## src/rtl/exec_pkg.sv

```systemverilog
// exec_pkg: shared definitions for the execute sequencer.
//   - DW                : datapath width (fixed at 8 to match the ALU)
//   - OP_*              : command op-codes seen on cmd_op_i
//   - ALU_*             : op encodings driven onto the ALU op_i input
//   - state_t           : sequencer FSM state
//   - op_* helpers      : per-op decode (legality, register write, flag write, ALU op)
// Optional feature macro: EXEC_CMP_EN
//   defined   -> op 011 is CMP (ALU SUB, flags updated, no register write)
//   undefined -> op 011 is illegal
package exec_pkg;

  localparam int DW = 8;

  localparam logic [2:0] OP_ADD = 3'b000;
  localparam logic [2:0] OP_SUB = 3'b001;
  localparam logic [2:0] OP_LDI = 3'b010;
  localparam logic [2:0] OP_CMP = 3'b011;

  localparam logic [2:0] ALU_ADD = 3'b000;
  localparam logic [2:0] ALU_SUB = 3'b001;

  typedef enum logic [1:0] {
    ST_IDLE = 2'd0,
    ST_OPER = 2'd1,
    ST_EXEC = 2'd2,
    ST_DONE = 2'd3
  } state_t;

  function automatic logic op_cmp_enabled();
`ifdef EXEC_CMP_EN
    return 1'b1;
`else
    return 1'b0;
`endif
  endfunction

  function automatic logic op_legal(input logic [2:0] op);
    return (op == OP_ADD) || (op == OP_SUB) || (op == OP_LDI) ||
           ((op == OP_CMP) && op_cmp_enabled());
  endfunction

  function automatic logic op_writes_reg(input logic [2:0] op);
    return (op == OP_ADD) || (op == OP_SUB) || (op == OP_LDI);
  endfunction

  function automatic logic op_writes_flags(input logic [2:0] op);
    return (op == OP_ADD) || (op == OP_SUB) ||
           ((op == OP_CMP) && op_cmp_enabled());
  endfunction

  // LDI and illegal ops still stage something onto the ALU; their result is
  // never used, so ADD is as good as anything.
  function automatic logic [2:0] op_to_alu(input logic [2:0] op);
    logic [2:0] a;
    a = ALU_ADD;
    if ((op == OP_SUB) || ((op == OP_CMP) && op_cmp_enabled())) a = ALU_SUB;
    return a;
  endfunction

endpackage

```

## src/rtl/exec_regfile.sv

```systemverilog
// exec_regfile: NREG x DW register file.
//   clk, rst_n           : clock, synchronous active-low reset (clears all entries)
//   we, waddr, wdata     : synchronous write port
//   raddr_y / rdata_y    : combinational operand-y read port
//   raddr_x / rdata_x    : combinational operand-x read port
//   raddr_obs / rdata_obs: combinational observation read port
module exec_regfile
  import exec_pkg::*;
#(
  parameter int NREG = 4,
  localparam int RW = $clog2(NREG)
) (
  input  logic          clk,
  input  logic          rst_n,
  input  logic          we,
  input  logic [RW-1:0] waddr,
  input  logic [DW-1:0] wdata,
  input  logic [RW-1:0] raddr_y,
  output logic [DW-1:0] rdata_y,
  input  logic [RW-1:0] raddr_x,
  output logic [DW-1:0] rdata_x,
  input  logic [RW-1:0] raddr_obs,
  output logic [DW-1:0] rdata_obs
);

  logic [DW-1:0] regs [NREG];

  always_ff @(posedge clk) begin
    if (!rst_n) begin
      regs <= '{default: '0};
    end else if (we) begin
      regs[waddr] <= wdata;
    end
  end

  assign rdata_y   = regs[raddr_y];
  assign rdata_x   = regs[raddr_x];
  assign rdata_obs = regs[raddr_obs];

endmodule

```

## src/rtl/exec_seq.sv

```systemverilog
// exec_seq: multi-cycle execute sequencer feeding an external 8-bit ALU.
// Owns the register file and the Z/C flag register. One command at a time:
// IDLE -> OPER -> EXEC -> DONE -> IDLE (one command per 4 cycles).
// Optional feature macro: EXEC_CMP_EN (op 011 = CMP; see exec_pkg).
//
// Handshake: a command transfers on a rising edge where cmd_valid_i and
// cmd_ready_o are both high; cmd_ready_o is high only in IDLE and does not
// depend on cmd_valid_i. All cmd_* fields are sampled only at that edge.
//
// Ports:
//   clk_i, rst_ni             : clock, synchronous active-low reset
//   cmd_valid_i / cmd_ready_o : command handshake
//   cmd_op_i, cmd_dst_i, cmd_srcy_i, cmd_srcx_i, cmd_imm_i : command fields
//   alu_y_o, alu_x_o, alu_op_o: registered ALU inputs (held until next OPER)
//   alu_r_i, alu_fz_i, alu_fc_i: ALU result and flags
//   done_o, illegal_o         : one-cycle completion pulse / rejected command
//   flag_z_o, flag_c_o        : registered flags
//   rd_addr_i / rd_data_o     : combinational observation read
//   dbg_state_o               : current FSM state
module exec_seq
  import exec_pkg::*;
#(
  parameter int NREG = 4,
  localparam int RW = $clog2(NREG)
) (
  input  logic          clk_i,
  input  logic          rst_ni,
  input  logic          cmd_valid_i,
  output logic          cmd_ready_o,
  input  logic [2:0]    cmd_op_i,
  input  logic [RW-1:0] cmd_dst_i,
  input  logic [RW-1:0] cmd_srcy_i,
  input  logic [RW-1:0] cmd_srcx_i,
  input  logic [DW-1:0] cmd_imm_i,
  output logic [DW-1:0] alu_y_o,
  output logic [DW-1:0] alu_x_o,
  output logic [2:0]    alu_op_o,
  input  logic [DW-1:0] alu_r_i,
  input  logic          alu_fz_i,
  input  logic          alu_fc_i,
  output logic          done_o,
  output logic          illegal_o,
  output logic          flag_z_o,
  output logic          flag_c_o,
  input  logic [RW-1:0] rd_addr_i,
  output logic [DW-1:0] rd_data_o,
  output state_t        dbg_state_o
);

  state_t        state, state_nxt;
  logic          hs;

  logic [2:0]    op_q;
  logic [RW-1:0] dst_q, srcy_q, srcx_q;
  logic [DW-1:0] imm_q;

  logic [DW-1:0] opnd_y, opnd_x;
  logic          rf_we;
  logic [DW-1:0] rf_wdata;

  assign hs = cmd_valid_i && cmd_ready_o;

  // State register
  always_ff @(posedge clk_i) begin
    if (!rst_ni) state <= ST_IDLE;
    else         state <= state_nxt;
  end

  // Next state and Moore outputs
  always_comb begin
    state_nxt   = state;
    cmd_ready_o = 1'b0;
    done_o      = 1'b0;
    illegal_o   = 1'b0;
    case (state)
      ST_IDLE: begin
        cmd_ready_o = 1'b1;
        if (cmd_valid_i) state_nxt = ST_OPER;
      end
      ST_OPER: state_nxt = ST_EXEC;
      ST_EXEC: state_nxt = ST_DONE;
      ST_DONE: begin
        done_o    = 1'b1;
        illegal_o = !op_legal(op_q);
        state_nxt = ST_IDLE;
      end
      default: state_nxt = ST_IDLE;
    endcase
  end

  assign dbg_state_o = state;

  // Command latch
  always_ff @(posedge clk_i) begin
    if (!rst_ni) begin
      op_q   <= '0;
      dst_q  <= '0;
      srcy_q <= '0;
      srcx_q <= '0;
      imm_q  <= '0;
    end else if (hs) begin
      op_q   <= cmd_op_i;
      dst_q  <= cmd_dst_i;
      srcy_q <= cmd_srcy_i;
      srcx_q <= cmd_srcx_i;
      imm_q  <= cmd_imm_i;
    end
  end

  // Operand staging: sources are captured in OPER, so a dst equal to a
  // source still computes with the pre-write value.
  always_ff @(posedge clk_i) begin
    if (!rst_ni) begin
      alu_y_o  <= '0;
      alu_x_o  <= '0;
      alu_op_o <= '0;
    end else if (state == ST_OPER) begin
      alu_y_o  <= opnd_y;
      alu_x_o  <= opnd_x;
      alu_op_o <= op_to_alu(op_q);
    end
  end

  // Flags
  always_ff @(posedge clk_i) begin
    if (!rst_ni) begin
      flag_z_o <= 1'b0;
      flag_c_o <= 1'b0;
    end else if ((state == ST_EXEC) && op_writes_flags(op_q)) begin
      flag_z_o <= alu_fz_i;
      flag_c_o <= alu_fc_i;
    end
  end

  assign rf_we    = (state == ST_EXEC) && op_writes_reg(op_q);
  assign rf_wdata = (op_q == OP_LDI) ? imm_q : alu_r_i;

  exec_regfile #(.NREG(NREG)) u_regfile (
    .clk       (clk_i),
    .rst_n     (rst_ni),
    .we        (rf_we),
    .waddr     (dst_q),
    .wdata     (rf_wdata),
    .raddr_y   (srcy_q),
    .rdata_y   (opnd_y),
    .raddr_x   (srcx_q),
    .rdata_x   (opnd_x),
    .raddr_obs (rd_addr_i),
    .rdata_obs (rd_data_o)
  );

endmodule

```

## config.mk

```make
export PLATFORM = ihp-sg13g2
export DESIGN_NAME = exec_seq
export DESIGN_NICKNAME = d
export VERILOG_FILES = /design/src/rtl/exec_pkg.sv /design/src/rtl/exec_regfile.sv /design/src/rtl/exec_seq.sv
export SDC_FILE = /design/constraint.sdc
export NUM_CORES = 1
export LEC_CHECK = 0
export ABC_CLOCK_PERIOD_IN_PS = 1320
export CAP_MARGIN = 20
export CORE_UTILIZATION = 50
export DETAILED_ROUTE_END_ITERATION = 7
export DONT_BUFFER_PORTS = 1
export PLACE_DENSITY = 0.68
export REMOVE_ABC_BUFFERS = 1
export SLEW_MARGIN = 20
export SYNTH_ARGS = -nofsm -noshare
export SYNTH_HDL_FRONTEND = slang
export SYNTH_SLANG_ARGS = --single-unit
```

## constraint.sdc

```tcl
create_clock -name clk_i -period 1.32 [get_ports clk_i]
set_input_delay 0.132 -clock clk_i [delete_from_list [all_inputs] [get_ports clk_i]]
set_output_delay 0.132 -clock clk_i [all_outputs]
set_load 0.02 [all_outputs]
```

## ihp-sg13g2_excerpts/config.mk

```make
# From ihp-sg13g2/config.mk (excerpt)
# A value set with ?= is a default, which the design's own settings replace.
export DONT_USE_CELLS += \
sg13g2_lgcp_1 \
sg13g2_sighold \
sg13g2_slgcp_1 \
sg13g2_dfrbp_2
export MIN_ROUTING_LAYER    ?= Metal2
export MAX_ROUTING_LAYER    ?= Metal5
```

## ihp-sg13g2_excerpts/tech.lef

```lef
# From ihp-sg13g2/lef/sg13g2_tech.lef (excerpt)
LAYER Metal1
  TYPE ROUTING ;
  DIRECTION HORIZONTAL ;
  PITCH 0.42 ;
  WIDTH 0.16 ;
END Metal1
LAYER Metal2
  TYPE ROUTING ;
  DIRECTION VERTICAL ;
  PITCH 0.48 ;
  WIDTH 0.20 ;
END Metal2
LAYER Metal3
  TYPE ROUTING ;
  DIRECTION HORIZONTAL ;
  PITCH 0.42 ;
  WIDTH 0.20 ;
END Metal3
LAYER Metal4
  TYPE ROUTING ;
  DIRECTION VERTICAL ;
  PITCH 0.48 ;
  WIDTH 0.20 ;
END Metal4
LAYER Metal5
  TYPE ROUTING ;
  DIRECTION HORIZONTAL ;
  PITCH 0.42 ;
  WIDTH 0.20 ;
END Metal5
# From ihp-sg13g2/lef/sg13g2_stdcell.lef (excerpt)
SITE CoreSite
  CLASS CORE ;
  SIZE 0.48 BY 3.78 ;
END CoreSite
```

## ihp-sg13g2_excerpts/setRC.tcl

```tcl
# From ihp-sg13g2/setRC.tcl (excerpt)
# Resistance in kohm and capacitance in pF, per um of wire. Final timing uses extracted values instead.
set_layer_rc -layer Metal2 -resistance 2.53519E-03 -capacitance 1.69121E-04
set_layer_rc -layer Metal3 -resistance 1.54329E-03 -capacitance 1.82832E-04
set_layer_rc -layer Metal4 -resistance 6.31424E-04 -capacitance 1.66454E-04
set_layer_rc -layer Metal5 -resistance 6.84051E-04 -capacitance 8.57431E-05
set_wire_rc -signal -resistance 2.07259E-03 -capacitance 1.73072E-04
set_wire_rc -clock -resistance 2.48603E-03 -capacitance 1.44812E-04
```

## ihp-sg13g2_excerpts/cells.lib

```liberty
/* Parts of the Liberty data used for synthesis and timing (excerpt, values as in the source).
   Cells: for some kinds of gate, the type with the most instances after synthesis of run 1. Some
   cells of the worst setup path after synthesis of run 1 are included. Some of that path's arcs
   have their delay table, in full. Where several tables fit an arc's edges, the slowest sets its
   delay; tables that set no delay on this path are left out. Other cells, attributes and tables are
   omitted. */
/* ihp-sg13g2/lib/sg13g2_stdcell_typ_1p20V_25C.lib */
library (sg13g2_stdcell_typ_1p20V_25C) {
  delay_model : table_lookup;
  capacitive_load_unit (1,pf);
  leakage_power_unit : "1pW";
  time_unit : "1ns";
  voltage_unit : "1V";
  input_threshold_pct_fall : 50;
  input_threshold_pct_rise : 50;
  nom_temperature : 25;
  nom_voltage : 1.2;
  output_threshold_pct_fall : 50;
  output_threshold_pct_rise : 50;
  slew_lower_threshold_pct_fall : 20;
  slew_lower_threshold_pct_rise : 20;
  slew_upper_threshold_pct_fall : 80;
  slew_upper_threshold_pct_rise : 80;
  operating_conditions (sg13g2_stdcell_typ_1p20V_25C) {
    process : 1;
    temperature : 25;
    voltage : 1.2;
  }
  lu_table_template (TIMING_DELAY_7x7ds1) {
    variable_1 : input_net_transition;
    variable_2 : total_output_net_capacitance;
  }
  cell (sg13g2_a21oi_1) {
    area : 9.072;
    cell_leakage_power : 114.477;
    pin (Y) {
      direction : "output";
      function : "!((A1*A2)+B1)";
      timing () {
        related_pin : "B1";
        timing_sense : negative_unate;
        timing_type : combinational;
        when : "(A1 * !A2)";
        cell_rise (TIMING_DELAY_7x7ds1) {
          index_1 ("0.0186, 0.0966, 0.174, 0.3294, 0.6408, 1.263, 2.5074");
          index_2 ("0.001, 0.0234, 0.039, 0.0648, 0.108, 0.18, 0.3");
          values ( \
            "0.0442518, 0.177882, 0.26846, 0.41776, 0.667508, 1.08338, 1.7764", \
            "0.0714742, 0.213119, 0.303945, 0.453705, 0.703854, 1.11994, 1.81422", \
            "0.0880628, 0.246723, 0.338496, 0.488213, 0.738568, 1.15557, 1.84807", \
            "0.110441, 0.306734, 0.407092, 0.56081, 0.811394, 1.22783, 1.92065", \
            "0.141166, 0.397947, 0.520893, 0.695059, 0.958079, 1.3774, 2.0701", \
            "0.181362, 0.523613, 0.681658, 0.900786, 1.2082, 1.66193, 2.36418", \
            "0.233712, 0.687653, 0.901985, 1.1898, 1.58521, 2.13159, 2.91669" \
          );
        }
      }
    }
    pin (A1) {
      direction : "input";
      capacitance : 0.00301392;
    }
    pin (A2) {
      direction : "input";
      capacitance : 0.00304949;
    }
    pin (B1) {
      direction : "input";
      capacitance : 0.00287829;
    }
  }
  cell (sg13g2_buf_8) {
    area : 23.5872;
    pin (X) {
      direction : "output";
      function : "A";
      timing () {
        related_pin : "A";
        timing_sense : positive_unate;
        timing_type : combinational;
        cell_rise (TIMING_DELAY_7x7ds1) {
          index_1 ("0.0186, 0.0966, 0.174, 0.3294, 0.6408, 1.263, 2.5074");
          index_2 ("0.001, 0.1872, 0.312, 0.5184, 0.864, 1.44, 2.4");
          values ( \
            "0.0558704, 0.128711, 0.172578, 0.244419, 0.365035, 0.565099, 0.898737", \
            "0.0936785, 0.167695, 0.211413, 0.283443, 0.403843, 0.604508, 0.938082", \
            "0.118276, 0.194256, 0.23788, 0.309986, 0.430223, 0.630608, 0.964049", \
            "0.153844, 0.234287, 0.277558, 0.348997, 0.468887, 0.668695, 1.00243", \
            "0.202884, 0.292883, 0.335451, 0.406911, 0.526009, 0.725633, 1.05896", \
            "0.269509, 0.377137, 0.419155, 0.489546, 0.608051, 0.806617, 1.13888", \
            "0.359444, 0.487487, 0.536873, 0.606497, 0.725066, 0.923544, 1.25452" \
          );
        }
      }
    }
    pin (A) {
      direction : "input";
      capacitance : 0.00856578;
    }
  }
  cell (sg13g2_dfrbpq_1) {
    area : 48.9888;
    cell_leakage_power : 510.516;
    pin (Q) {
      direction : "output";
      function : "IQ";
      timing () {
        related_pin : "CLK";
        timing_sense : non_unate;
        timing_type : rising_edge;
        cell_fall (TIMING_DELAY_7x7ds1) {
          index_1 ("0.0186, 0.0966, 0.174, 0.3294, 0.6408, 1.263, 2.5074");
          index_2 ("0.001, 0.0234, 0.039, 0.0648, 0.108, 0.18, 0.3");
          values ( \
            "0.154285, 0.209118, 0.243731, 0.300859, 0.396453, 0.555453, 0.820278", \
            "0.191894, 0.246853, 0.281603, 0.338701, 0.434144, 0.593605, 0.857955", \
            "0.217177, 0.272107, 0.306819, 0.363899, 0.459339, 0.618299, 0.883161", \
            "0.253708, 0.308658, 0.343414, 0.400468, 0.495945, 0.654813, 0.919667", \
            "0.304544, 0.359502, 0.394272, 0.451322, 0.546755, 0.705678, 0.97054", \
            "0.373717, 0.428682, 0.463415, 0.520528, 0.615938, 0.774976, 1.03977", \
            "0.460282, 0.51517, 0.549932, 0.607023, 0.702482, 0.861511, 1.12629" \
          );
        }
      }
    }
    pin (CLK) {
      direction : "input";
      capacitance : 0.00276968;
    }
    pin (D) {
      direction : "input";
      capacitance : 0.00141962;
    }
    pin (RESET_B) {
      direction : "input";
      capacitance : 0.00508666;
    }
    ff (IQ,IQN) {
      clear : "RESET_B'";
      clocked_on : "CLK";
      next_state : "D";
    }
  }
  cell (sg13g2_inv_1) {
    area : 5.4432;
    cell_leakage_power : 63.0032;
    pin (Y) {
      direction : "output";
      function : "!(A)";
    }
    pin (A) {
      direction : "input";
      capacitance : 0.00286745;
    }
  }
  cell (sg13g2_mux4_1) {
    area : 38.1024;
    cell_leakage_power : 464.975;
    pin (X) {
      direction : "output";
      function : "(A0*(!S0*!S1))+(A1*(S0*!S1))+(A2*(!S0*S1))+(A3*(S0*S1))";
    }
    pin (A0) {
      direction : "input";
      capacitance : 0.0027824;
    }
    pin (A1) {
      direction : "input";
      capacitance : 0.00275974;
    }
    pin (A2) {
      direction : "input";
      capacitance : 0.00278105;
    }
    pin (A3) {
      direction : "input";
      capacitance : 0.00284281;
    }
    pin (S0) {
      direction : "input";
      capacitance : 0.00824878;
    }
    pin (S1) {
      direction : "input";
      capacitance : 0.00501805;
    }
  }
  cell (sg13g2_o21ai_1) {
    area : 9.072;
    cell_leakage_power : 126.64;
    pin (Y) {
      direction : "output";
      function : "!((A1+A2)*B1)";
    }
    pin (A1) {
      direction : "input";
      capacitance : 0.00337155;
    }
    pin (A2) {
      direction : "input";
      capacitance : 0.0033406;
    }
    pin (B1) {
      direction : "input";
      capacitance : 0.00320963;
    }
  }
}
```

* Yosys cells after proc, flatten, opt, wreduce, memory -nomap -nowiden
Cells that the tools add are included. W data, S select, Z words.
Cells by class: $lt $le $gt $ge 5, eq/ne operators 6, mux-type cells 19, bitwise operators 4, reduce and logical (&&, ||, !) cells 9
Operator list (count):
- $mux W8 | 8
- $bmux W8 S2 | 3
- $bwmux W32 | 1
- $demux W8 S2 | 1
- $ge A3 B3 Y1 const B | 4
- $not A2 Y3 | 4
- $pmux W2 S4 | 1
- $eq A2 B2 Y1 const B | 2
- $logic_and A1 B1 Y1 | 4
- $mux W1 | 4
- $eq A3 B1 Y1 const B | 1
- $eq A3 B2 Y1 const B | 1
- $logic_not A3 Y1 | 1
- $lt A3 B1 Y1 const B | 1
- $eq A2 B1 Y1 const B | 1
- $logic_not A2 Y1 | 1
- $logic_or A1 B1 Y1 | 2
- $mux W2 | 1
- $ne A2 B2 Y1 const B | 1
- $logic_not A1 Y1 | 1
Word-level totals: register bits after elaboration 72

* Logic depth before layout (Yosys ltp)
Gate-level depths: netlist of run 1.
depth in word-level cells 6, depth in mapped cells 6, depth with buffers taken out 4

* By module
Synthesis of run 1 repeated with hierarchy kept, for this count alone.
Unflattened totals: cells, all modules 348, area total of the unflattened synthesis 6900.2 µm²
By module, submodules not included:
- exec_regfile | times used 1, cells each 159, area each 3628.8 µm²
- exec_seq | times used 1, cells each 189, area each 3271.4 µm²

* Worst setup path after synthesis of run 1
No wires, ideal clock.
path type flip-flop to flip-flop, from reg state[0] (netlist: dbg_state_o[0]), to reg u_regfile.regs[30] (netlist name), setup time 0.123 ns, data arrival time 0.954 ns, required time 1.197 ns, path slack 0.242 ns, cell stages (with the launch flop) 6, buffers on the path 1, period minus slack after synthesis 1.078 ns, cell sequence dfrbpq_1 nand2b_2 nor4_2 buf_8 o21ai_1 a21oi_1
On the way: cells in the longest elaborated chain, start to end 2
Ends and longest elaborated chain:
- start, declared | RTL line exec_seq.sv:50 | state_t state, state_nxt;
- start signal, assigned | RTL line exec_seq.sv:66 | else state <= state_nxt;
- $eq A2 B2 Y1 | RTL line exec_seq.sv:135 | assign rf_we = (state == ST_EXEC) && op_writes_reg(op_q);
- $logic_and A1 B1 Y1 | RTL line exec_seq.sv:135
- end signal, assigned by index | RTL line exec_regfile.sv:32 | regs[waddr] <= wdata;
- end, declared | RTL line exec_regfile.sv:26 | logic [DW-1:0] regs [NREG];
Every way passes these cells. A chain may end at the register's enable or synchronous reset.

* Worst setup path after layout of run 1
from reg state[1] (netlist: dbg_state_o[1]), to out illegal_o
On the way: cells in the longest elaborated chain, start to end 2
Ends and longest elaborated chain:
- $eq A2 B2 Y1 | RTL line exec_seq.sv:75 | case (state)
- $mux W1 | RTL line exec_seq.sv:75
- end, declared | RTL line exec_seq.sv:42 | output logic illegal_o,
Every way passes these cells.

* Cells and area after synthesis of run 1, for the excerpt's cell types
Instances and area:
- dfrbpq_1 | count 70, area 3429.2 µm²
- a21oi_1 | count 50, area 453.6 µm²
- inv_1 | count 36, area 196.0 µm²
- o21ai_1 | count 32, area 290.3 µm²
- mux4_1 | count 24, area 914.5 µm²
- buf_8 | count 4, area 94.3 µm²
- types not in the excerpt (19) | count 106, area 1113.4 µm²
- all cells | count 322, area 6491.3 µm²

* Cell delays on the worst setup path before layout of run 1
No wires, ideal clock.
Start of the path: path type flip-flop to flip-flop, launch clock arrival 0.0000 ns
Arc by arc:
- dfrbpq_1 | arc CLK -> Q, edges rise -> fall, input slew 0.0000 ns, fanout 6, output load 0.0361 pF, arc delay 0.2282 ns, arrival at the output 0.2282 ns
- nand2b_2 | arc A_N -> Y, edges fall -> fall, input slew 0.1163 ns, fanout 6, output load 0.0267 pF, arc delay 0.1878 ns, arrival at the output 0.4160 ns
- nor4_2 | arc D -> Y, edges fall -> rise, input slew 0.1122 ns, fanout 7, output load 0.0299 pF, arc delay 0.2672 ns, arrival at the output 0.6832 ns
- buf_8 | arc A -> X, edges rise -> rise, input slew 0.3100 ns, fanout 10, output load 0.0314 pF, arc delay 0.1624 ns, arrival at the output 0.8456 ns
- o21ai_1 | arc A2 -> Y, edges rise -> fall, input slew 0.0420 ns, fanout 1, output load 0.0028 pF, arc delay 0.0542 ns, arrival at the output 0.8998 ns
- a21oi_1 | arc B1 -> Y, edges fall -> rise, input slew 0.0410 ns, fanout 1, output load 0.0014 pF, arc delay 0.0546 ns, arrival at the output 0.9544 ns
At the end point: data arrival time 0.9544 ns, required time 1.1969 ns, path slack 0.2425 ns

==> results of run 1 <==
layout by cell type (no fill, tap or decap):
cell type,count
a21o_1,1
a21oi_1,50
a22oi_1,17
and2_1,5
buf_1,29
buf_2,9
buf_4,1
buf_8,20
dfrbpq_1,70
dlygate4sd3_1,30
inv_1,46
mux2_1,10
mux4_1,24
nand2_1,18
nand2b_1,1
nand2b_2,1
nand3_1,17
nor2_1,3
nor2_2,1
nor3_1,2
nor3_2,1
nor4_2,4
o21ai_1,32
or3_1,1
tiehi,70
tielo,2
flip-flops by register name, summed over array words and instances (netlist names), 2 cells and up:
name            cells
alu_x_o             8
imm_q               8
u_regfile.regs     32
srcy_q              2
alu_y_o             8
dst_q               2
srcx_q              2
dbg_state_o         2
op_q                3
power by group through the flow:
stage	logic, uW	clock network (uW)	registers [uW]
2_1_floorplan	262	0	3050
3_3_place_gp	354	0	3040
3_5_place_dp	358	0	3040
4_1_cts	429	1560	3010
5_1_grt	488	1650	3020
6_report	447	1520	3010
worst max-delay path by stage:
| stage | start | end | slack [ns] | cells after the start |
|---|---|---|---|---|
| 2_1_floorplan | dbg_state_o[1] | dst_q[0] | 0.12 | 4 |
| 3_3_place_gp | op_q[2] | u_regfile.regs[28] | 0.15 | 5 |
| 3_5_place_dp | op_q[2] | u_regfile.regs[25] | 0.08 | 5 |
| 4_1_cts | op_q[2] | u_regfile.regs[25] | 0.04 | 5 |
| 5_1_grt | dbg_state_o[1] | illegal_o | 0.02 | 3 |
| 6_report | dbg_state_o[1] | illegal_o | 0.09 | 3 |
per-layer routing:
metal   wire (microns)  part of all wire  vias to the layer above  GRT usage
Metal1               -                 -                     1445          -
Metal2            7063              0.55                     1238     0.2108
Metal3            5262              0.41                       68     0.1186
Metal4             548             0.043                        0   0.006852
Metal5               0                 0                        -          0
worst register-to-register path: cells and delay by family (launching register included):
| family | cells | stage delay (ns) |
|---|---|---|
| and+or+nand+nor | 1 | 0.21 |
| DFF | 1 | 0.22 |
| AOI/OAI and AO/OA | 3 | 0.38 |
| buffers and inverters | 1 | 0.23 |
through the flow:
| stage | cells | hold WS, ns | util |
|---|---|---|---|
| 2_1_floorplan | 366 | 0.2185 | - |
| 3_3_place_gp | 392 | 0.2471 | 0.5602 |
| 3_5_place_dp | 392 | 0.2487 | 0.5602 |
| 4_1_cts | 449 | 0.01884 | 0.6356 |
| 5_1_grt | 465 | 0.02653 | 0.6466 |
| 6_report | 465 | 0.03170 | 0.6466 |
cell type report:
type	instances	area share
tie cells	72	0.06508
inverters	36	0.02441
repair buffers	72	0.1092
clock inverters	10	0.006780
multi-input cells	188	0.3186
flip-flops and latches	70	0.4271
clock buffers	17	0.04881
timing repair:
action / CTS / global route
endpoints found under the setup margin: 0 / 11
hold buffers: 30 / 0
endpoints found under the hold margin: 52 / 0
setup buffers: 0 / 9
logic make-up after synthesis:
logic type             after synthesis
other                                2
buffers and inverters               62
AND/OR/NAND/NOR                     54
AO/OA/AOI/OAI                      100
multiplexers                        34
flip-flops                          70
==> results by group, run 1 <==
STA
  • Fmax: 0.8159 GHz
  • Min Tclk post-route: 1.226 ns
  • Worst slew pin tran: 0.3198 ns
  • Max Slew Vio Count: 0
  • Setup_tns: 0 ns
  • Skew final: 0.003867 ns
  • Fin worst setup slack: 0.09437 ns
  • RSZ-0062 raised after global routing: false
  • Hold Fails Final Rpt: 0
  • Max-fanout violation count: 1
  • Relative max-transition margin: 0.8725
  • Final setup viols: 0
  • Period utilisation layout: 0.9285

Synth
  • XOR/XNOR Fraction of Synth Area: 0
  • Most frequent cell after synthesis: dfrbpq_1
  • Synth warn: 1
  • Ranking of synthesized cells by area: dfrbpq_1, mux4_1, a21oi_1
  • Largest family of logic cells by synthesized area: multiplexers
  • Synth cell count leaders: dfrbpq_1, a21oi_1, inv_1, o21ai_1, mux4_1
  • Mapped Avg Cell Area: 20.16 sq um
  • Compound-gate portion of the synthesized area: 0.1450
  • Area leader, netlist: dfrbpq_1
  • Primary FF master, synth: dfrbpq_1
  • Post-synthesis mux area share: 0.1688
  • Synth Register Bits: 70
  • Simple-gate share of the synthesized area: 0.08022
  • Post-Syn Area: 6492 sq um
  • Synth top area share: 0.5283
  • Sequential area share after synthesis: 0.5283
  • Post-Syn Instances: 322
  • Cell variety after synth: 25

Layout
  • Nets: 489
  • Multi-input logic area: 2558 sq um
  • Register area: 3429 sq um
  • Layout Area Growth over Synthesis: 23.67%
  • Share of cells above drive strength 1: 0.07957
  • Antenna diodes: 0
  • Fin area: 8029 sq um
  • Filler cell count: 605

Global routing
  • Gr usage total: 0.08123
  • Largest net degree at the start of global routing: 35
  • Initial antenna violation count: 0
  • Total global routing overflow: 0
  • First-pass GRT wire length: 19.47 mm
  • Vias in the first global route: 2757

CTS
  • CTS sink cnt: 70
  • TritonCTS Buffers: 17
  • Clk pin slew, worst setup/hold paths: 0.03 ns
  • Root Buffer Master: buf_4
  • H-tree depth: 4
  • Worst skew pair latency: 0.33 ns
  • Clock Tree Buf Depth: 2
  • TritonCTS clock tree: done
  • Cts repair resizes: 0

Die
  • CORE AREA: 12420 sq um
  • Chip width: 148.9 microns
  • Tap Count: 0
  • Die area: 22180 sq um
  • Row Count: 29
  • Ports: 66
  • DIE HEIGHT: 148.9 microns
  • Initial core utilization: 0.5228

Critical path
  • Crit path kind: reg2out
  • Worst R2R Start: op_q[2]
  • Crit path max fanout: 4
  • R2r setup slk: 0.15 ns
  • Worst path max stage delay: 0.22 ns
  • Bufs and invs on worst path: 1
  • Slowest CP cell: dfrbpq_1
  • Crit-path most repeated cell: and2_1
  • WP data required: 1.19 ns
  • CP endpoint kind: output port
  • Top Family by Delay on Critical Path: simple AND/OR/NAND/NOR gates
  • CP arrival: 1.09 ns
  • Worst path cell trace: buf_1, and2_1, and2_1
  • R2R depth: 5
  • Startpoint types: flop
  • R2R Path End: u_regfile.regs[13]

Power and ir drop
  • Internal cell power: 4139 uW
  • Pwr/cell area: 620.9 nW/um^2
  • Psw: 845.5 uW
  • Pleak: 0.3209 uW
  • Sw frac: 0.1696
  • Worst ir drop on vdd: 10.49 mV
  • Total power: 4985 uW
  • Proportion of power drawn by combinational gates: 0.090
  • Clock power frac: 0.306
  • Sequential Power Share: 0.605

Routing
  • Vias post-DR: 2751
  • Antenna viol nets, final: 0
  • Drt wl/cell: 27.69 microns
  • DR iter-0 viols: 170
  • # DRC: 0
  • DR pass1 iterations: 4
  • Detailed Route WL: 12.87 mm
  • Avg Vias per Cell: 5.916

Hold path
  • Worst hold endpoint: dst_q[1]
  • Hold Crit Depth: 3
  • Hold Startpoint: cmd_valid_i
  • Worst Hold Class: in2reg

Run status
  • Status: finished, violations left
  • Failing checks: max-fanout violations

Placed design
  • Post-DP Area: 6956 sq um
  • GP Congestion: 0.5262
  • Setup WS pre-CTS: 0.08105 ns
  • IO buf count: 0
  • Final HPWL DP: 8.968 mm

Flow run
  • Max Cap Viol: 0
Power figures use the tool's default switching activity.
==> inputs of run 2 (changes only) <==
- RECOVER_POWER: default -> 25
==> run 2 against run 1 <==
The flow still finishes with violations (max-fanout violations); critical endpoint unchanged; critical path type unchanged; count of clock-buffer cells in the layout did not move; die area stayed put; hold slack about the same; sequential share of layout area barely moved; first-iteration DRC count unchanged; final cell count is the same.
==> results by group, run 2 (synthesis gave the netlist of run 1 again) <==
Run status
  • Status: finished, violations left
  • Failing checks: max-fanout violations

CTS
  • Cts repair resizes: 0 (unchanged)
  • Worst skew pair latency: 0.33 ns (about the same)
  • CTS sink cnt: 70 (unchanged)
  • H-tree depth: 4 (unchanged)
  • TritonCTS clock tree: done
  • Clk pin slew, worst setup/hold paths: 0.03 ns (about the same)
  • Root Buffer Master: buf_4
  • TritonCTS Buffers: 17 (unchanged)
  • Clock Tree Buf Depth: 2 (unchanged)

STA
  • Skew final: 0.003833 ns (-0.00003400 ns)
  • Max-fanout violation count: 1 (unchanged)
  • Min Hold Slack: 0.03160 ns (-0.0001007 ns)
  • Worst slew pin tran: 0.3198 ns (-0.0000004768 ns)
  • Max Slew Vio Count: 0 (unchanged)
  • Min Tclk post-route: 1.225 ns (-0.0002213 ns)
  • Fmax: 0.8161 GHz (about the same)
  • Relative max-transition margin: 0.8725 (unchanged)
  • RSZ-0062 raised after global routing: false
  • Period utilisation layout: 0.9283 (about the same)
  • Fin worst setup slack: 0.09460 ns (+0.0002213 ns)
  • Setup_tns: 0 ns (unchanged)
  • Final setup viols: 0 (unchanged)
  • Hold Fails Final Rpt: 0 (unchanged)

Placed design
  • Setup WS pre-CTS: 0.08105 ns (unchanged)
  • IO buf count: 0 (unchanged)
  • GP Congestion: 0.5262 (unchanged)
  • Final HPWL DP: 8.968 mm (unchanged)

Die
  • Row Count: 29 (unchanged)
  • Die area: 22180 sq um (unchanged)
  • Ports: 66 (unchanged)
  • Tap Count: 0 (unchanged)
  • CORE AREA: 12420 sq um (unchanged)
  • Chip width: 148.9 microns (unchanged)
  • Initial core utilization: 0.5228 (unchanged)
  • DIE HEIGHT: 148.9 microns (unchanged)

Hold path
  • Worst Hold Class: in2reg
  • Worst hold endpoint: dst_q[1]
  • Hold Startpoint: cmd_valid_i
  • Hold Crit Depth: 3 (unchanged)

Routing
  • WL Metal4: 535 microns (-2.4%)
  • Antenna viol nets, final: 0 (unchanged)
  • Detailed Route WL: 12.88 mm (about the same)
  • Drt wl/cell: 27.70 microns (about the same)
  • # DRC: 0 (unchanged)
  • DR pass1 iterations: 4 (unchanged)
  • Routed wl Metal3: 5.259 mm (about the same)
  • DR iter-0 viols: 170 (unchanged)
  • Uppermost layer routed: Metal4
  • WL Metal2: 7.087 mm (+0.34%)
  • Avg Vias per Cell: 5.886 (-0.51%)
  • Vias post-DR: 2737 (-0.51%)

Power and ir drop
  • Pwr/cell area: 621.0 nW/um^2 (about the same)
  • Total power: 4985 uW (about the same)
  • Worst ir drop on vdd: 10.49 mV (unchanged)
  • Pleak: 0.3209 uW (about the same)

Global routing
  • Initial antenna violation count: 0 (unchanged)
  • Gr usage total: 0.08123 (unchanged)
  • First-pass GRT wire length: 19.47 mm (unchanged)
  • Largest net degree at the start of global routing: 35 (unchanged)
  • Total global routing overflow: 0 (unchanged)
  • Vias in the first global route: 2757 (unchanged)

Layout
  • Largest register FFs: 32 (unchanged)
  • Biggest register: u_regfile.regs
  • Filler cell count: 605 (unchanged)
  • Share of cells above drive strength 1: 0.07742 (-0.002151)
  • Nets: 489 (unchanged)
  • Layout Area Growth over Synthesis: 23.64% (about the same)
  • Commonest non-fill, non-tap cells in the layout: dfrbpq_1, tiehi, a21oi_1, inv_1, o21ai_1
  • Antenna diodes: 0 (unchanged)

Flow run
  • Max Cap Viol: 0 (unchanged)

Critical path
  • Worst R2R Start: dbg_state_o[1]
  • WP data required: 1.19 ns (about the same)
  • R2r setup slk: 0.13 ns (-0.02 ns)
  • Crit path kind: reg2out
  • CP endpoint kind: output port
  • Crit path max fanout: 4 (unchanged)
  • Startpoint types: flop
  • CP arrival: 1.09 ns (about the same)
  • R2R Path End: op_q[1]
  • R2R depth: 5 (unchanged)
## run 2: changes by cell type in the layout (fill, tap and decap cells not counted)
cell	before	now
buf_1	29	30
buf_2	9	8
## run 2: final cells by class
type,count,area (sq um),share of cell area
tie cells,72,522.5,0.06510
repair buffers,72,874.5,0.1090
flip-flops and latches,70,3429,0.4272
multi-input cells,188,2558,0.3187
clock inverters,10,54.43,0.006781
clock buffers,17,391.9,0.04882
inverters,36,196.0,0.02441
## run 2: stage by stage
stage / utilization / cell area (sq um) / std cells
CTS: 0.6356 / 7893 / 449
detailed placement: 0.5602 / 6956 / 392
finish: 0.6464 / 8027 / 465
global route: 0.6464 / 8027 / 465
global placement: 0.5602 / 6956 / 392
floorplan: - / 6706 / 366
## run 2: power breakdown
| part | internal [uW] | switching, uW |
|---|---|---|
| Clock | 935 | 590 |
| Sequential | 2970 | 47.9 |
| Combinational | 238 | 208 |
## run 2: worst max-delay path by stage
| stage | startpoint | cells after the start | end | slack [ns] |
|---|---|---|---|---|
| floorplan | dbg_state_o[1] | 4 | dst_q[0] | 0.12 |
| global placement | op_q[2] | 5 | u_regfile.regs[28] | 0.15 |
| detailed placement | op_q[2] | 5 | u_regfile.regs[25] | 0.08 |
| CTS | op_q[2] | 5 | u_regfile.regs[25] | 0.04 |
| global route | dbg_state_o[1] | 3 | illegal_o | 0.02 |
| finish | dbg_state_o[1] | 3 | illegal_o | 0.09 |
## run 2: timing repair
action / 4_1_cts / 5_1_grt
hold buffers: 30 / 0
hold endpoints to repair: 52 / 0
endpoints found under the setup margin: 0 / 11
setup buffers: 0 / 9
## run 2: layer usage
metal / global-route usage / vias up
Metal5: 0 / -
Metal4: 0.006852 / 0
Metal3: 0.1186 / 64
Metal2: 0.2108 / 1228
Metal1: - / 1445
## run 2: critical path: stages (launching register included)
cell      delay [ns]
dfrbpq_1        0.22
buf_1           0.17
and2_1          0.19
and2_1          0.18
==> inputs of run 3 (changes only) <==
- CORE_ASPECT_RATIO: default -> 1.5
- REMOVE_ABC_BUFFERS: 1 -> default
==> run 3 against run 2 <==
Critical path depth increased by 2; die area increased by 0.74%; count of clock-buffer cells in the layout unchanged; highest routed layer unchanged; the run still ends with max-fanout violations unresolved.
==> results by group, run 3 (synthesis gave the netlist of run 1 again) <==
Placed design
  • IO buf count: 0 (unchanged)
  • Placed cells: 393 (+0.26%)
  • GP Congestion: 0.5043 (-4.2%)
  • Final HPWL DP: 8.841 mm (-1.4%)

Power and ir drop
  • Sequential Power Share: 0.606 (about the same)
  • Internal cell power: 4123 uW (-0.37%)
  • Pleak: 0.3424 uW (+6.7%)
  • Pwr/cell area: 633.2 nW/um^2 (+2.0%)
  • Clock power frac: 0.308 (+0.002)
  • Total power: 4963 uW (-0.44%)
  • Sw frac: 0.1691 (-0.0005270)
  • Worst ir drop on vdd: 4.269 mV (-59%)
  • Proportion of power drawn by combinational gates: 0.085 (-0.004)
  • Psw: 839.5 uW (-0.74%)

Layout
  • Commonest non-fill, non-tap cells in the layout: dfrbpq_1, tiehi, a21oi_1, inv_1, o21ai_1
  • Antenna diodes: 0 (unchanged)
  • Multi-input logic area: 2553 sq um (-0.21%)
  • Largest register FFs: 32 (unchanged)
  • Biggest register: u_regfile.regs
  • Filler cell count: 632 (+4.5%)
  • Final non-filler cell total: 453 (-2.6%)
  • Nets: 477 (-2.5%)
  • Layout Area Growth over Synthesis: 20.74%
  • Register area: 3429 sq um (unchanged)
  • Share of cells above drive strength 1: 0.06843 (-0.008987)
  • Final Util: 0.6218 (-0.02464)

Critical path
  • CP endpoint kind: flop
  • WP data required: 1.53 ns (+0.34 ns)
  • R2R Path End: dst_q[0]
  • Crit path kind: reg2reg
  • Crit path max fanout: 7 (+3)
  • Startpoint types: flop
  • CP arrival: 1.39 ns (+0.30 ns)
  • R2r setup slk: 0.14 ns (about the same)
  • R2R depth: 5 (unchanged)
  • Worst R2R Start: dbg_state_o[1]

STA
  • Hold Fails Final Rpt: 0 (unchanged)
  • Worst slew pin tran: 0.2736 ns (-0.04624 ns)
  • Skew final: 0.007227 ns (+0.003394 ns)
  • Min Tclk post-route: 1.184 ns (-0.04180 ns)
  • Period utilisation layout: 0.8967 (-0.03166)
  • Fmax: 0.8449 GHz (+3.5%)
  • Max Slew Vio Count: 0 (unchanged)
  • Max-fanout violation count: 1 (unchanged)
  • Final setup viols: 0 (unchanged)
  • Setup_tns: 0 ns (unchanged)
  • RSZ-0062 raised after global routing: false
  • Relative max-transition margin: 0.8909 (+0.01844)

Routing
  • Antenna viol nets, final: 0 (unchanged)
  • DR pass1 iterations: 5 (+1)
  • Vias post-DR: 2730 (-0.26%)
  • Drt wl/cell: 26.51 microns (-4.3%)
  • # DRC: 0 (unchanged)
  • Detailed Route WL: 12.01 mm (-6.8%)
  • Avg Vias per Cell: 6.026 (+2.4%)
  • DR iter-0 viols: 146 (-14%)

Run status
  • Failing checks: max-fanout violations
  • Status: finished, violations left

Die
  • CORE AREA: 12610 sq um (+1.5%)
  • Tap Count: 0 (unchanged)
  • Die area: 22350 sq um (+0.74%)
  • Chip width: 128.0 microns (-14%)
  • Initial core utilization: 0.5150 (-0.007825)
  • Ports: 66 (unchanged)
  • Row Count: 36 (+24%)
  • DIE HEIGHT: 174.6 microns (+17%)

Hold path
  • Worst hold endpoint: imm_q[0]
  • Hold Crit Depth: 2 (-1)
  • Hold Startpoint: rst_ni
  • Worst Hold Class: in2reg

CTS
  • TritonCTS Buffers: 17 (unchanged)
  • H-tree depth: 4 (unchanged)
  • Clock Tree Buf Depth: 2 (unchanged)
  • Root Buffer Master: buf_4
  • Clk pin slew, worst setup/hold paths: 0.03 ns (about the same)
  • TritonCTS clock tree: done
  • Worst skew pair latency: 0.34 ns (about the same)
  • CTS sink cnt: 70 (unchanged)

Global routing
  • Vias in the first global route: 2691 (-2.4%)
  • Total global routing overflow: 0 (unchanged)
  • First-pass GRT wire length: 18.76 mm (-3.7%)
  • Initial antenna violation count: 0 (unchanged)
  • Gr usage total: 0.07802 (-0.003205)
  • Largest net degree at the start of global routing: 35 (unchanged)

Flow run
  • Max Cap Viol: 0 (unchanged)
run 3: timing repair:
item | 4_1_cts | 5_1_grt
hold buffers | 25 | 0
endpoints found under the setup margin | 0 | 2
resized for setup | 0 | 2
setup buffers | 0 | 0
hold endpoints to repair | 52 | 0
run 3: routing by layer:
| metal | part of all wire | wire, microns | track usage | vias up |
|---|---|---|---|---|
| Metal5 | 0 | 0 | 0 | - |
| Metal4 | 0.042 | 506 | 0 | 0 |
| Metal3 | 0.38 | 4508 | 0.1041 | 76 |
| Metal2 | 0.58 | 6993 | 0.2191 | 1229 |
| Metal1 | - | - | - | 1425 |
run 3: worst max-delay path by stage:
stage	slack, ns	end	start	cells after the start
floorplan	0.24	u_regfile.regs[30]	dbg_state_o[0]	5
global placement	0.25	alu_x_o[2]	dbg_state_o[0]	6
detailed placement	0.19	u_regfile.regs[31]	op_q[2]	5
CTS	0.09	illegal_o	dbg_state_o[1]	3
global route	0.06	dst_q[0]	dbg_state_o[0]	5
finish	0.14	dst_q[0]	dbg_state_o[1]	5
run 3: layout make-up:
cell class,count,share of cell area
Clock inverter,10,0.006944
Multi-Input combinational cell,188,0.3257
Clock buffer,17,0.05000
Tie cell,72,0.06667
Timing Repair Buffer,60,0.08819
Inverter,36,0.02500
Sequential cell,70,0.4375
run 3: metrics by stage:
stage          area [sq um]  hold WS, ns  setup slack (ns)
6_report               7838      0.01654            0.1364
5_1_grt                7838    0.0008791           0.05722
4_1_cts                7782     0.002667           0.08560
3_5_place_dp           6927       0.2397            0.1933
3_3_place_gp           6927       0.2368            0.2528
2_1_floorplan          7000       0.2413            0.2425
run 3: power by group through the flow:
stage / logic, uW / registers (uW) / clock network [uW]
global route: 463 / 3010 / 1660
floorplan: 323 / 3030 / 0
global placement: 348 / 3040 / 0
detailed placement: 352 / 3040 / 0
finish: 424 / 3010 / 1530
CTS: 413 / 3010 / 1560
run 3: critical path: stages, from the launching register on:
cell	delay, ns
dfrbpq_1	0.20
buf_2	0.13
nor2_2	0.14
nand3_1	0.13
dlygate4sd3_1	0.40
a21oi_1	0.06
